===== config.mk =====
export PLATFORM = asap7
export DESIGN_NAME = r2_sdf_stage_flat
export DESIGN_NICKNAME = d
export VERILOG_FILES = /design/src/rtl/r2_sdf_stage_if.sv /design/src/rtl/r2_sdf_stage.sv /design/src/flat_wrapper.sv
export SDC_FILE = /design/constraint.sdc
export NUM_CORES = 1
export LEC_CHECK = 0
export BUFFER_PORTS_ARGS = -buffer_cell BUFx2_ASAP7_75t_R
export CORE_ASPECT_RATIO = 1.4
export CORE_MARGIN = 1
export CORE_UTILIZATION = 31
export CORNER = BC
export CTS_CLUSTER_SIZE = 20
export DETAILED_ROUTE_END_ITERATION = 12
export PLACE_DENSITY_LB_ADDON = 0.3
export SLEW_MARGIN = 0
export SYNTH_ARGS = -nofsm -noshare
export SYNTH_HDL_FRONTEND = slang
export SYNTH_SLANG_ARGS = --single-unit

===== constraint.sdc =====
# times in ps, capacitances in fF
create_clock -name clk -period 660 [get_ports clk]
set_clock_uncertainty 10 [all_clocks]
set_input_delay 132 -clock clk [delete_from_list [all_inputs] [get_ports clk]]
set_output_delay 132 -clock clk [all_outputs]
set_load 2 [all_outputs]

===== src/rtl/r2_sdf_stage_if.sv =====
// Sample stream bundle for one radix-2 SDF stage.
// The master drives input samples and the slave (the stage) returns indexed results.
interface r2_sdf_stage_if #(
  parameter int W = 8,
  parameter int D = 4
);
  localparam int IW = $clog2(2 * D);

  logic              in_valid;
  logic [2*W-1:0]    in_data;
  logic              out_valid;
  logic [2*W-1:0]    out_data;
  logic [IW-1:0]     out_idx;

  modport master (
    output in_valid,
    output in_data,
    input  out_valid,
    input  out_data,
    input  out_idx
  );

  modport slave (
    input  in_valid,
    input  in_data,
    output out_valid,
    output out_data,
    output out_idx
  );
endinterface


===== src/rtl/r2_sdf_stage.sv =====
// Radix-2 DIF single-path delay-feedback stage: butterfly across a 2D frame,
// twiddle on the difference half, two registered pipeline stages.
module r2_sdf_stage #(
  parameter int W     = 8,
  parameter int D     = 4,
  parameter int FRAC  = 6,
  parameter int TW_W  = 8,
  parameter int SCALE = 0
) (
  input  logic          clk,
  input  logic          rst,
  r2_sdf_stage_if.slave bus
);
  localparam int IW    = $clog2(2 * D);
  localparam int AW    = (D > 1) ? $clog2(D) : 1;
  localparam int ROM_N = 32'sd1 <<< AW;
  localparam int PW    = W + TW_W + 1;
  localparam real PI   = 3.14159265358979323846;

  localparam logic [IW-1:0]        D_IDX    = IW'(D);
  localparam logic [IW-1:0]        LAST_IDX = IW'(2 * D - 1);
  localparam logic [IW-1:0]        ONE_IDX  = IW'(32'd1);
  localparam logic signed [PW-1:0] RND      = PW'(64'sd1) <<< (FRAC - 1);

  function automatic int round_nearest(input real x);
    int r;
    if (x >= 0.0) begin
      r = $rtoi(x + 0.5);
    end else begin
      r = -$rtoi(0.5 - x);
    end
    return r;
  endfunction

  function automatic logic signed [W-1:0] sat_w(input logic signed [PW-1:0] v);
    logic signed [W-1:0] r;
    if (v[PW-1:W-1] == {(PW-W+1){v[PW-1]}}) begin
      r = v[W-1:0];
    end else if (v[PW-1]) begin
      r = {1'b1, {(W-1){1'b0}}};
    end else begin
      r = {1'b0, {(W-1){1'b1}}};
    end
    return r;
  endfunction

  // Butterfly results are either halved (no overflow possible) or clamped.
  function automatic logic signed [W-1:0] fit_w(input logic signed [W:0] v);
    logic signed [W-1:0] r;
    if (SCALE != 0) begin
      r = v[W:1];
    end else begin
      r = sat_w(PW'(v));
    end
    return r;
  endfunction

  // Twiddle ROM, evaluated at elaboration; padding entries are never addressed.
  logic signed [TW_W-1:0] rom_re_s [ROM_N];
  logic signed [TW_W-1:0] rom_im_s [ROM_N];

  for (genvar g = 0; g < ROM_N; g++) begin : g_rom
    if (g < D) begin : g_used
      localparam real SCL = real'(32'sd1 <<< FRAC);
      localparam real ANG = PI * real'(g) / real'(D);
      localparam int  C   = round_nearest(SCL * $cos(ANG));
      localparam int  S   = round_nearest(SCL * $sin(ANG));
      assign rom_re_s[g] = TW_W'(C);
      assign rom_im_s[g] = TW_W'(-S);
    end else begin : g_pad
      assign rom_re_s[g] = {TW_W{1'b0}};
      assign rom_im_s[g] = {TW_W{1'b0}};
    end
  end

  logic [IW-1:0]          cnt_r;
  logic                   primed_r;
  logic [2*W-1:0]         buf_r [D];

  logic                   phase_b_s;
  logic [AW-1:0]          tw_addr_s;
  logic signed [W-1:0]    buf_re_s, buf_im_s, x_re_s, x_im_s;
  logic signed [W:0]      sum_re_s, sum_im_s, dif_re_s, dif_im_s;
  logic signed [W-1:0]    s_re_s, s_im_s, d_re_s, d_im_s;
  logic [2*W-1:0]         push_s;

  logic                   s1_valid_r;
  logic                   s1_diff_r;
  logic [IW-1:0]          s1_idx_r;
  logic signed [W-1:0]    s1_re_r, s1_im_r;
  logic signed [TW_W-1:0] tw_re_r, tw_im_r;

  logic signed [PW-1:0]   prod_re_s, prod_im_s, rnd_re_s, rnd_im_s;
  logic signed [W-1:0]    mul_re_s, mul_im_s;

  logic                   out_valid_r;
  logic [2*W-1:0]         out_data_r;
  logic [IW-1:0]          out_idx_r;

  // Butterfly on the oldest buffer entry and the incoming sample.
  always_comb begin
    phase_b_s = (cnt_r >= D_IDX);
    tw_addr_s = AW'(cnt_r);
    buf_re_s  = buf_r[D-1][2*W-1:W];
    buf_im_s  = buf_r[D-1][W-1:0];
    x_re_s    = bus.in_data[2*W-1:W];
    x_im_s    = bus.in_data[W-1:0];
    sum_re_s  = {buf_re_s[W-1], buf_re_s} + {x_re_s[W-1], x_re_s};
    sum_im_s  = {buf_im_s[W-1], buf_im_s} + {x_im_s[W-1], x_im_s};
    dif_re_s  = {buf_re_s[W-1], buf_re_s} - {x_re_s[W-1], x_re_s};
    dif_im_s  = {buf_im_s[W-1], buf_im_s} - {x_im_s[W-1], x_im_s};
    s_re_s    = fit_w(sum_re_s);
    s_im_s    = fit_w(sum_im_s);
    d_re_s    = fit_w(dif_re_s);
    d_im_s    = fit_w(dif_im_s);
    if (phase_b_s) begin
      push_s = {d_re_s, d_im_s};
    end else begin
      push_s = bus.in_data;
    end
  end

  // Feedback delay line; contents are masked by priming, so no reset is needed.
  always_ff @(posedge clk) begin
    if (!rst && bus.in_valid) begin
      for (int i = D - 1; i > 0; i--) begin
        buf_r[i] <= buf_r[i-1];
      end
      buf_r[0] <= push_s;
    end
  end

  // Frame counter, priming flag and stage-1 register.
  always_ff @(posedge clk) begin
    if (rst) begin
      cnt_r      <= {IW{1'b0}};
      primed_r   <= 1'b0;
      s1_valid_r <= 1'b0;
      s1_diff_r  <= 1'b0;
      s1_idx_r   <= {IW{1'b0}};
      s1_re_r    <= {W{1'b0}};
      s1_im_r    <= {W{1'b0}};
      tw_re_r    <= {TW_W{1'b0}};
      tw_im_r    <= {TW_W{1'b0}};
    end else if (bus.in_valid) begin
      cnt_r      <= (cnt_r == LAST_IDX) ? {IW{1'b0}} : cnt_r + ONE_IDX;
      primed_r   <= primed_r | phase_b_s;
      s1_valid_r <= phase_b_s | primed_r;
      s1_diff_r  <= ~phase_b_s;
      tw_re_r    <= rom_re_s[tw_addr_s];
      tw_im_r    <= rom_im_s[tw_addr_s];
      if (phase_b_s) begin
        s1_idx_r <= cnt_r - D_IDX;
        s1_re_r  <= s_re_s;
        s1_im_r  <= s_im_s;
      end else begin
        s1_idx_r <= cnt_r + D_IDX;
        s1_re_r  <= buf_re_s;
        s1_im_r  <= buf_im_s;
      end
    end else begin
      s1_valid_r <= 1'b0;
    end
  end

  // Full-precision complex multiply, round half-up, saturate.
  always_comb begin
    prod_re_s = PW'(s1_re_r) * PW'(tw_re_r) - PW'(s1_im_r) * PW'(tw_im_r);
    prod_im_s = PW'(s1_re_r) * PW'(tw_im_r) + PW'(s1_im_r) * PW'(tw_re_r);
    rnd_re_s  = (prod_re_s + RND) >>> FRAC;
    rnd_im_s  = (prod_im_s + RND) >>> FRAC;
    mul_re_s  = sat_w(rnd_re_s);
    mul_im_s  = sat_w(rnd_im_s);
  end

  // Stage-2 output register; sums pass through so both paths have equal latency.
  always_ff @(posedge clk) begin
    if (rst) begin
      out_valid_r <= 1'b0;
      out_data_r  <= {(2*W){1'b0}};
      out_idx_r   <= {IW{1'b0}};
    end else begin
      out_valid_r <= s1_valid_r;
      if (s1_valid_r) begin
        out_idx_r <= s1_idx_r;
        if (s1_diff_r) begin
          out_data_r <= {mul_re_s, mul_im_s};
        end else begin
          out_data_r <= {s1_re_r, s1_im_r};
        end
      end
    end
  end

  assign bus.out_valid = out_valid_r;
  assign bus.out_data  = out_data_r;
  assign bus.out_idx   = out_idx_r;

endmodule


===== src/flat_wrapper.sv =====
// flat-port wrapper written by rule: the top's interface ports become plain ports
module r2_sdf_stage_flat 
#(
  parameter int W     = 8,
  parameter int D     = 4,
  parameter int FRAC  = 6,
  parameter int TW_W  = 8,
  parameter int SCALE = 0
)
  (clk, rst, bus_in_valid, bus_in_data, bus_out_valid, bus_out_data, bus_out_idx);
  r2_sdf_stage_if #(.W(W), .D(D)) bus_i ();
  input  logic clk;
  input  logic rst;
  input wire logic [$bits(bus_i.in_valid)-1:0] bus_in_valid;
  input wire logic [$bits(bus_i.in_data)-1:0] bus_in_data;
  output wire logic [$bits(bus_i.out_valid)-1:0] bus_out_valid;
  output wire logic [$bits(bus_i.out_data)-1:0] bus_out_data;
  output wire logic [$bits(bus_i.out_idx)-1:0] bus_out_idx;
  assign bus_i.in_valid = bus_in_valid;
  assign bus_i.in_data = bus_in_data;
  assign bus_out_valid = bus_i.out_valid;
  assign bus_out_data = bus_i.out_data;
  assign bus_out_idx = bus_i.out_idx;
  r2_sdf_stage #(.W(W), .D(D), .FRAC(FRAC), .TW_W(TW_W), .SCALE(SCALE)) u_core (.clk(clk), .rst(rst), .bus(bus_i));
endmodule

-- Yosys cells after proc, flatten, opt, wreduce, memory -nomap -nowiden
Memories as Yosys holds them, arrays and structs flattened.
Index checks and enable logic that the tools add are counted.
W data, S select, Z words.
- input bits: 19
- logic and storage cells: 70
- memories: 1
- register bits after elaboration: 61
- RAM bits: 64
- output and inout port bits: 20
- memory list (memory ; depth ; bits a word ; read ports ; clocked after memory_dff ; wr ports ; line ; RTL):
    u_core.buf_r ; 4 ; 16 ; 4 ; 0 ; 4 ; r2_sdf_stage.sv:78 ; logic [2*W-1:0] buf_r [D];
- $mul: 4
- equality and inequality tests: 7
- reduce and logical (&&, ||, !) cells: 3
- muxes and demuxes: 26
- bitwise operators: 4
- $add $sub $neg: 11
- magnitude comparators: 2
- operators by type and width (cell ; number):
    $mux W8 ; 18
    $mul A8 B8 Y16 ; 4
    $add A17 B7 Y17 const B ; 2
    $bmux W8 S2 ; 2
    $mux W16 ; 2
    $add A8 B8 Y9 ; 2
    $sub A8 B8 Y9 ; 2
    $add A17 B17 Y17 ; 1
    $sub A17 B17 Y17 ; 1
    $eq A3 B3 Y1 ; 2
    $ge A3 B3 Y1 const B ; 2
    $mux W3 ; 2
    $eq A1 B1 Y1 ; 4
    $add A3 B1 Y3 const B ; 1
    $add A3 B3 Y3 const B ; 1
    $eq A3 B3 Y1 const B ; 1
    $not A2 Y3 ; 1
    $sub A3 B3 Y3 const B ; 1
    $mux W1 ; 2
    $not A1 Y1 ; 2
    $reduce_or A2 Y1 ; 1
    $logic_and A1 B1 Y1 ; 1
    $logic_not A1 Y1 ; 1
    $or A1 B1 Y1 ; 1

-- Depth between registers and ports, before layout
- word-level depth: 6
- mapped depth: 30
- depth with buffers taken out: 25

-- Worst setup path before layout
OpenSTA, ideal clock, no wires.
- path type: reg-to-reg
- start: reg u_core.tw_re_r[0]
- end: reg u_core.out_data_r[2] (netlist: u_core.bus.out_data[2])
- required time: 640.8 ps
- arrival: 724.6 ps
- library setup time: 9.2 ps
- path slack: -83.9 ps
- period minus slack after synthesis: 743.9 ps
- buffers on the path: 5
- stages on the path, launching flop included: 31
- cell sequence: DFFHQNx1 -> BUFx6f -> BUFx2 -> BUFx2 -> BUFx2 -> NOR2x1 -> NAND2x1 -> INVx1 -> FAx1 -> INVx1 -> FAx1 -> INVx1 -> FAx1 -> INVx1 -> FAx1 -> MAJx2 -> OA221x2 -> OR3x1 -> MAJx2 -> MAJx2 -> XNOR2x2 -> OR4x1 -> AO31x2 -> AND3x1 -> AND4x1 -> OR4x1 -> AO221x1 -> BUFx6f -> OA211x2 -> AO32x1 -> AO221x1
- longest elaborated chain between the ends: 6
- elaborated cells on any way between the ends: 7
- classes of those cells: add/sub (2); mul (1); eq/ne (1); mux (3)
- RTL lines (item ; line ; RTL):
    from (decl) ; r2_sdf_stage.sv:91 ; logic signed [TW_W-1:0] tw_re_r, tw_im_r;
    from (signal assigned) ; r2_sdf_stage.sv:143 ; tw_re_r <= {TW_W{1'b0}};
    from (signal assigned) ; r2_sdf_stage.sv:150 ; tw_re_r <= rom_re_s[tw_addr_s];
    $mul A8 B8 Y16 * ; r2_sdf_stage.sv:169 ; prod_im_s = PW'(s1_re_r) * PW'(tw_im_r) + PW'(s1_im_r) * PW'(tw_re_r);
    $add A17 B17 Y17 * ; r2_sdf_stage.sv:169 ;
    $add A17 B7 Y17 * ; r2_sdf_stage.sv:171 ; rnd_im_s = (prod_im_s + RND) >>> FRAC;
    $eq A3 B3 Y1 or $mux W8 (tied branches) ; r2_sdf_stage.sv:37, r2_sdf_stage.sv:39 ;
    $mux W8 * ; r2_sdf_stage.sv:37 ; if (v[PW-1:W-1] == {(PW-W+1){v[PW-1]}}) begin
    $mux W16 * ; r2_sdf_stage.sv:186 ; if (s1_diff_r) begin
    to (signal assigned) ; r2_sdf_stage.sv:180 ; out_data_r <= {(2*W){1'b0}};
    to (signal assigned) ; r2_sdf_stage.sv:187 ; out_data_r <= {mul_re_s, mul_im_s};
    to (signal assigned) ; r2_sdf_stage.sv:189 ; out_data_r <= {s1_re_r, s1_im_r};
    to (decl) ; r2_sdf_stage.sv:97 ; logic [2*W-1:0] out_data_r;
Mark *: on every way between the ends. The rest lies on a longest branch, timed or not.
A chain may end at the register's enable or synchronous reset.

-- Final worst setup path
- start: reg u_core.tw_re_r[0]
- end: reg u_core.out_data_r[10] (netlist: u_core.bus.out_data[10])
- longest elaborated chain between the ends: 6
- elaborated cells on any way between the ends: 7
- classes of those cells: add/sub (2); mul (1); eq/ne (1); mux (3)
- RTL lines (item ; line ; RTL):
    $mul A8 B8 Y16 * ; r2_sdf_stage.sv:168 ; prod_re_s = PW'(s1_re_r) * PW'(tw_re_r) - PW'(s1_im_r) * PW'(tw_im_r);
    $sub A17 B17 Y17 * ; r2_sdf_stage.sv:168 ;
    $add A17 B7 Y17 * ; r2_sdf_stage.sv:170 ; rnd_re_s = (prod_re_s + RND) >>> FRAC;
    $eq A3 B3 Y1 or $mux W8 (tied branches) ; r2_sdf_stage.sv:37, r2_sdf_stage.sv:39 ;
    $mux W8 * ; r2_sdf_stage.sv:37 ;
    $mux W16 * ; r2_sdf_stage.sv:186 ;
Marks and branches as above.

==> metrics.csv <==
stage;metric;value;unit
run_status;status;completed;
pwr;Sw Ratio;39.34;%
global_route;GR M2 Demand/Resource;14.96;%
route;ANT nets after route;0;
synth;area leader, netlist;DFFHQNx1;
route;Post-Route WL;4.760;mm
pwr;Power Dens Cells;5424;mW/mm2
setup_path;crit path kind;flip-flop to flip-flop;
timing;post-layout min period;657.8;ps
pwr;Sequential Power Share;26.7;%
synth;top post-synthesis cells by area;DFFHQNx1 (15%), XNOR2x2 (12%), FAx1 (12%), INVx1 (4.8%), NAND2x1 (4.7%);
place;post-DP HPWL;3.967;mm
timing;Worst-Margin Slew;263.1;ps
clock_tree;Reg clk slew, reported paths;18;ps
floorplanning;width of the die;24.15;um
global_route;M3 usage;17.23;%
layout;# nets final;2041;
clock_tree;H-tree depth;3;
pwr;Psw;501.6;uW
run;Max Cap Violations;0;
route;routed wl M4;227;um
synth;Synth Instances;1773;
timing;WHS;25.44;ps
synth;synth cell count leaders;INVx1 (235), XNOR2x2 (162), FAx1 (123);
synth;Yosys cell types;49;
global_route;number of global-route vias before repair;14560;
layout;share of layout cells above drive strength 1;43.91;%
setup_path;worst-path fanout max;18;
setup_path;startpoint types;flip-flop;
synth;synthesized cell area;212.9;um2
synth;Seq cells post-synth;112;
pwr;clock network power share;15.1;%
timing;final setup vio count;0;
global_route;M4 Usage GRT;1.055;%
global_route;busiest grt layer;M3;
pwr;P_leak;178.1;nW
clock_tree;Root Driver;BUFx8;
setup_path;Worst Path Required;688;ps
synth;total of warnings raised by yosys;1;
floorplanning;row count;114;
layout;Area growth syn-to-layout;10.43;%
timing;Final Slew Violations;0;
timing;Rel. slew slack;17.79;%
timing;Fmax;1520;MHz
route;via count;15280;
synth;Net Count, Synth;1915;
route;vias per inst;7.165;
clock_tree;Sinks on Clock Net;112;
synth;cell with the most instances after synthesis;INVx1;
floorplanning;core area;679.8;um2
pwr;VDD IR-drop max;1.709;mV
synth;ys async rst share;0;%
floorplanning;die height;33.00;um
route;WL/cell;2.233;um
synth;Yosys top cell area share;15.34;%
global_route;Tot GR Track Use;7.267;%
route;wire length on M3;2.697;mm
route;router iterations before antenna repair;4;
global_route;global-route wire length before repair;7.445;mm
layout;Filler Cells Inserted;3220;
clock_tree;CTS max path bufs;2;
pwr;Int Pwr;773.3;uW
floorplanning;Initial Util;31.31;%
floorplanning;die area;796.9;um2
route;Starting DRT DRC Count;311;
timing;period utilisation layout;99.67;%
setup_path;CP arrival;686;ps
pwr;Logic pwr share;58.2;%
route;DRC violations left;0;
route;M2 wire length;1.739;mm
clock_tree;CTS Buf Count;9;
layout;antenna cells;0;
clock_tree;CTS tree;built;
global_route;grt ovf;0;
synth;sequential-to-total area share from yosys stat;15.34;%
synth;top_reg_cell synth;DFFHQNx1;
min_path;worst hold path type;flip-flop to flip-flop;
floorplanning;num ports;39;
place;RePlAce Congestion;0.5695;
place;Buffers on Ports;38;
timing;RSZ-0062 raised after global routing;true;
setup_path;crit end category;flip-flop;
pwr;Tot Pwr;1.275;mW
timing;final number of hold-violating endpoints;0;
clock_tree;Worst-Skew Late Latency;49;ps
clock_tree;hold_buf cts;0;
synth;syn avg cell area;0.1201;um2
global_route;largest net degree at the start of global routing;66;
[per-stage QoR]
stage / worst slack, ps / setup TNS, ps / util (%) / instances / area [um2]
global route: -16.92 / -167.0 / 34.58 / 2132 / 235.1
detailed placement: -23.99 / -313.5 / 33.59 / 2081 / 228.3
floorplan: -30.08 / -198.4 / - / 1773 / 215.0
global placement: -17.76 / -229.0 / 33.59 / 2081 / 228.3
finish: 2.195 / 0 / 34.58 / 2132 / 235.1
CTS: -8.125 / -32.02 / 34.36 / 2118 / 233.6
[sequential cells by signal (all words and copies together) (netlist names)]
register              flops
u_core.buf_r             64
u_core.bus.out_data      16
u_core.s1_im_r            8
u_core.s1_re_r            8
u_core.tw_re_r            4
u_core.bus.out_idx        3
u_core.cnt_r              3
u_core.s1_idx_r           2
u_core.bus.out_valid      1
u_core.primed_r           1
u_core.s1_valid_r         1
u_core.tw_im_r            1
[worst max-delay path: stages (launching register included)]
cell      delay (ps)
DFFHQNx1          42
BUFx6f            19
BUFx12f           16
OR2x6             23
XOR2x2            26
FAx1              29
BUFx3             18
XOR2x2            21
FAx1              58
AOI21x1           21
INVx2              9
FAx1              20
INVx1             12
MAJx2             23
MAJx2             21
AO221x1           24
OA21x2            23
OA22x2            21
MAJx2             20
XNOR2x2           23
OA21x2            20
OR5x1             32
OA221x2           19
OA21x2            19
AO31x2            27
NAND3x1           19
AO32x1            21
[routing by layer]
layer	part of all wire (%)	vias to the layer above
M5	2.0	0
M6	0	0
M4	4.8	53
M7	0	-
M2	37	8770
M3	57	571
M1	-	5881
[timing repair]
action                                  in CTS  in global routing
resized for setup                            7                  8
endpoints found under the setup margin      14                 16
pin swaps                                   33                 20
setup buffers                               21                 14
[layout make-up]
cell class | instances | area (um2) | area share [%]
Inverter | 237 | 10.41 | 4.428
Timing Repair Buffer | 215 | 19.54 | 8.311
Clock inverter | 6 | 1.196 | 0.5086
Clock buffer | 10 | 1.808 | 0.7691
Tap cell | 228 | 6.648 | 2.828
Sequential cell | 112 | 32.72 | 13.92
Multi-Input combinational cell | 1324 | 162.8 | 69.24
[layout by cell type, fill, tap and decap left out, types with 4 or more instances in the layout]
master | Yosys | final
DFFHQNx2 | 0 | 4
XOR2x2 | 51 | 51
BUFx3 | 5 | 157
AO32x1 | 15 | 15
OR2x2 | 62 | 62
BUFx6f | 2 | 19
AND4x1 | 8 | 6
AO211x2 | 5 | 5
XNOR2x2 | 162 | 162
MAJx2 | 56 | 56
OR4x1 | 19 | 19
BUFx2 | 92 | 38
AOI211x1 | 6 | 6
FAx1 | 123 | 123
AOI21x1 | 40 | 40
OA211x2 | 43 | 43
BUFx8 | 0 | 9
OA222x2 | 12 | 12
OA221x2 | 4 | 4
AO21x1 | 106 | 105
INVx1 | 235 | 234
OR3x1 | 57 | 57
OR5x1 | 5 | 5
AOI22x1 | 4 | 4
OAI21x1 | 20 | 20
AND2x2 | 83 | 82
NAND3x1 | 14 | 14
NAND2x1 | 115 | 114
OA22x2 | 6 | 6
AND3x1 | 60 | 59
OA21x2 | 89 | 89
AOI221x1 | 7 | 7
AO221x1 | 25 | 23
NOR2x1 | 98 | 95
DFFHQNx1 | 112 | 108
[final timing paths]
kind	from	to	slack [ps]	depth (start not counted)
worst max-delay path	u_core.tw_re_r[0]	u_core.bus.out_data[10]	2	26
worst min-delay path	u_core.buf_r[1][11]	u_core.buf_r[1][11]	25	1
worst max register to register	u_core.tw_re_r[0]	u_core.bus.out_data[10]	2	26
worst min register to register	u_core.buf_r[1][11]	u_core.buf_r[1][11]	25	1
[kinds of logic after synthesis]
logic type,share of synthesized area [%]
AND/OR/NAND/NOR,22.92
AO/OA/AOI/OAI,21.85
buffers and inverters,8.432
XOR/XNOR,16.21
adder cells (fa/ha/maj),15.25
flip-flops,15.34
[power groups by stage]
stage,Combinational [mW],Sequential (mW),Clock (mW)
after CTS,0.741,0.340,0.196
after global routing,0.771,0.342,0.204
after detailed placement,0.731,0.350,0
after floorplan,0.640,0.341,0
after global placement,0.725,0.350,0
final,0.743,0.340,0.192
Note: power is estimated with default switching activity, not from simulation.
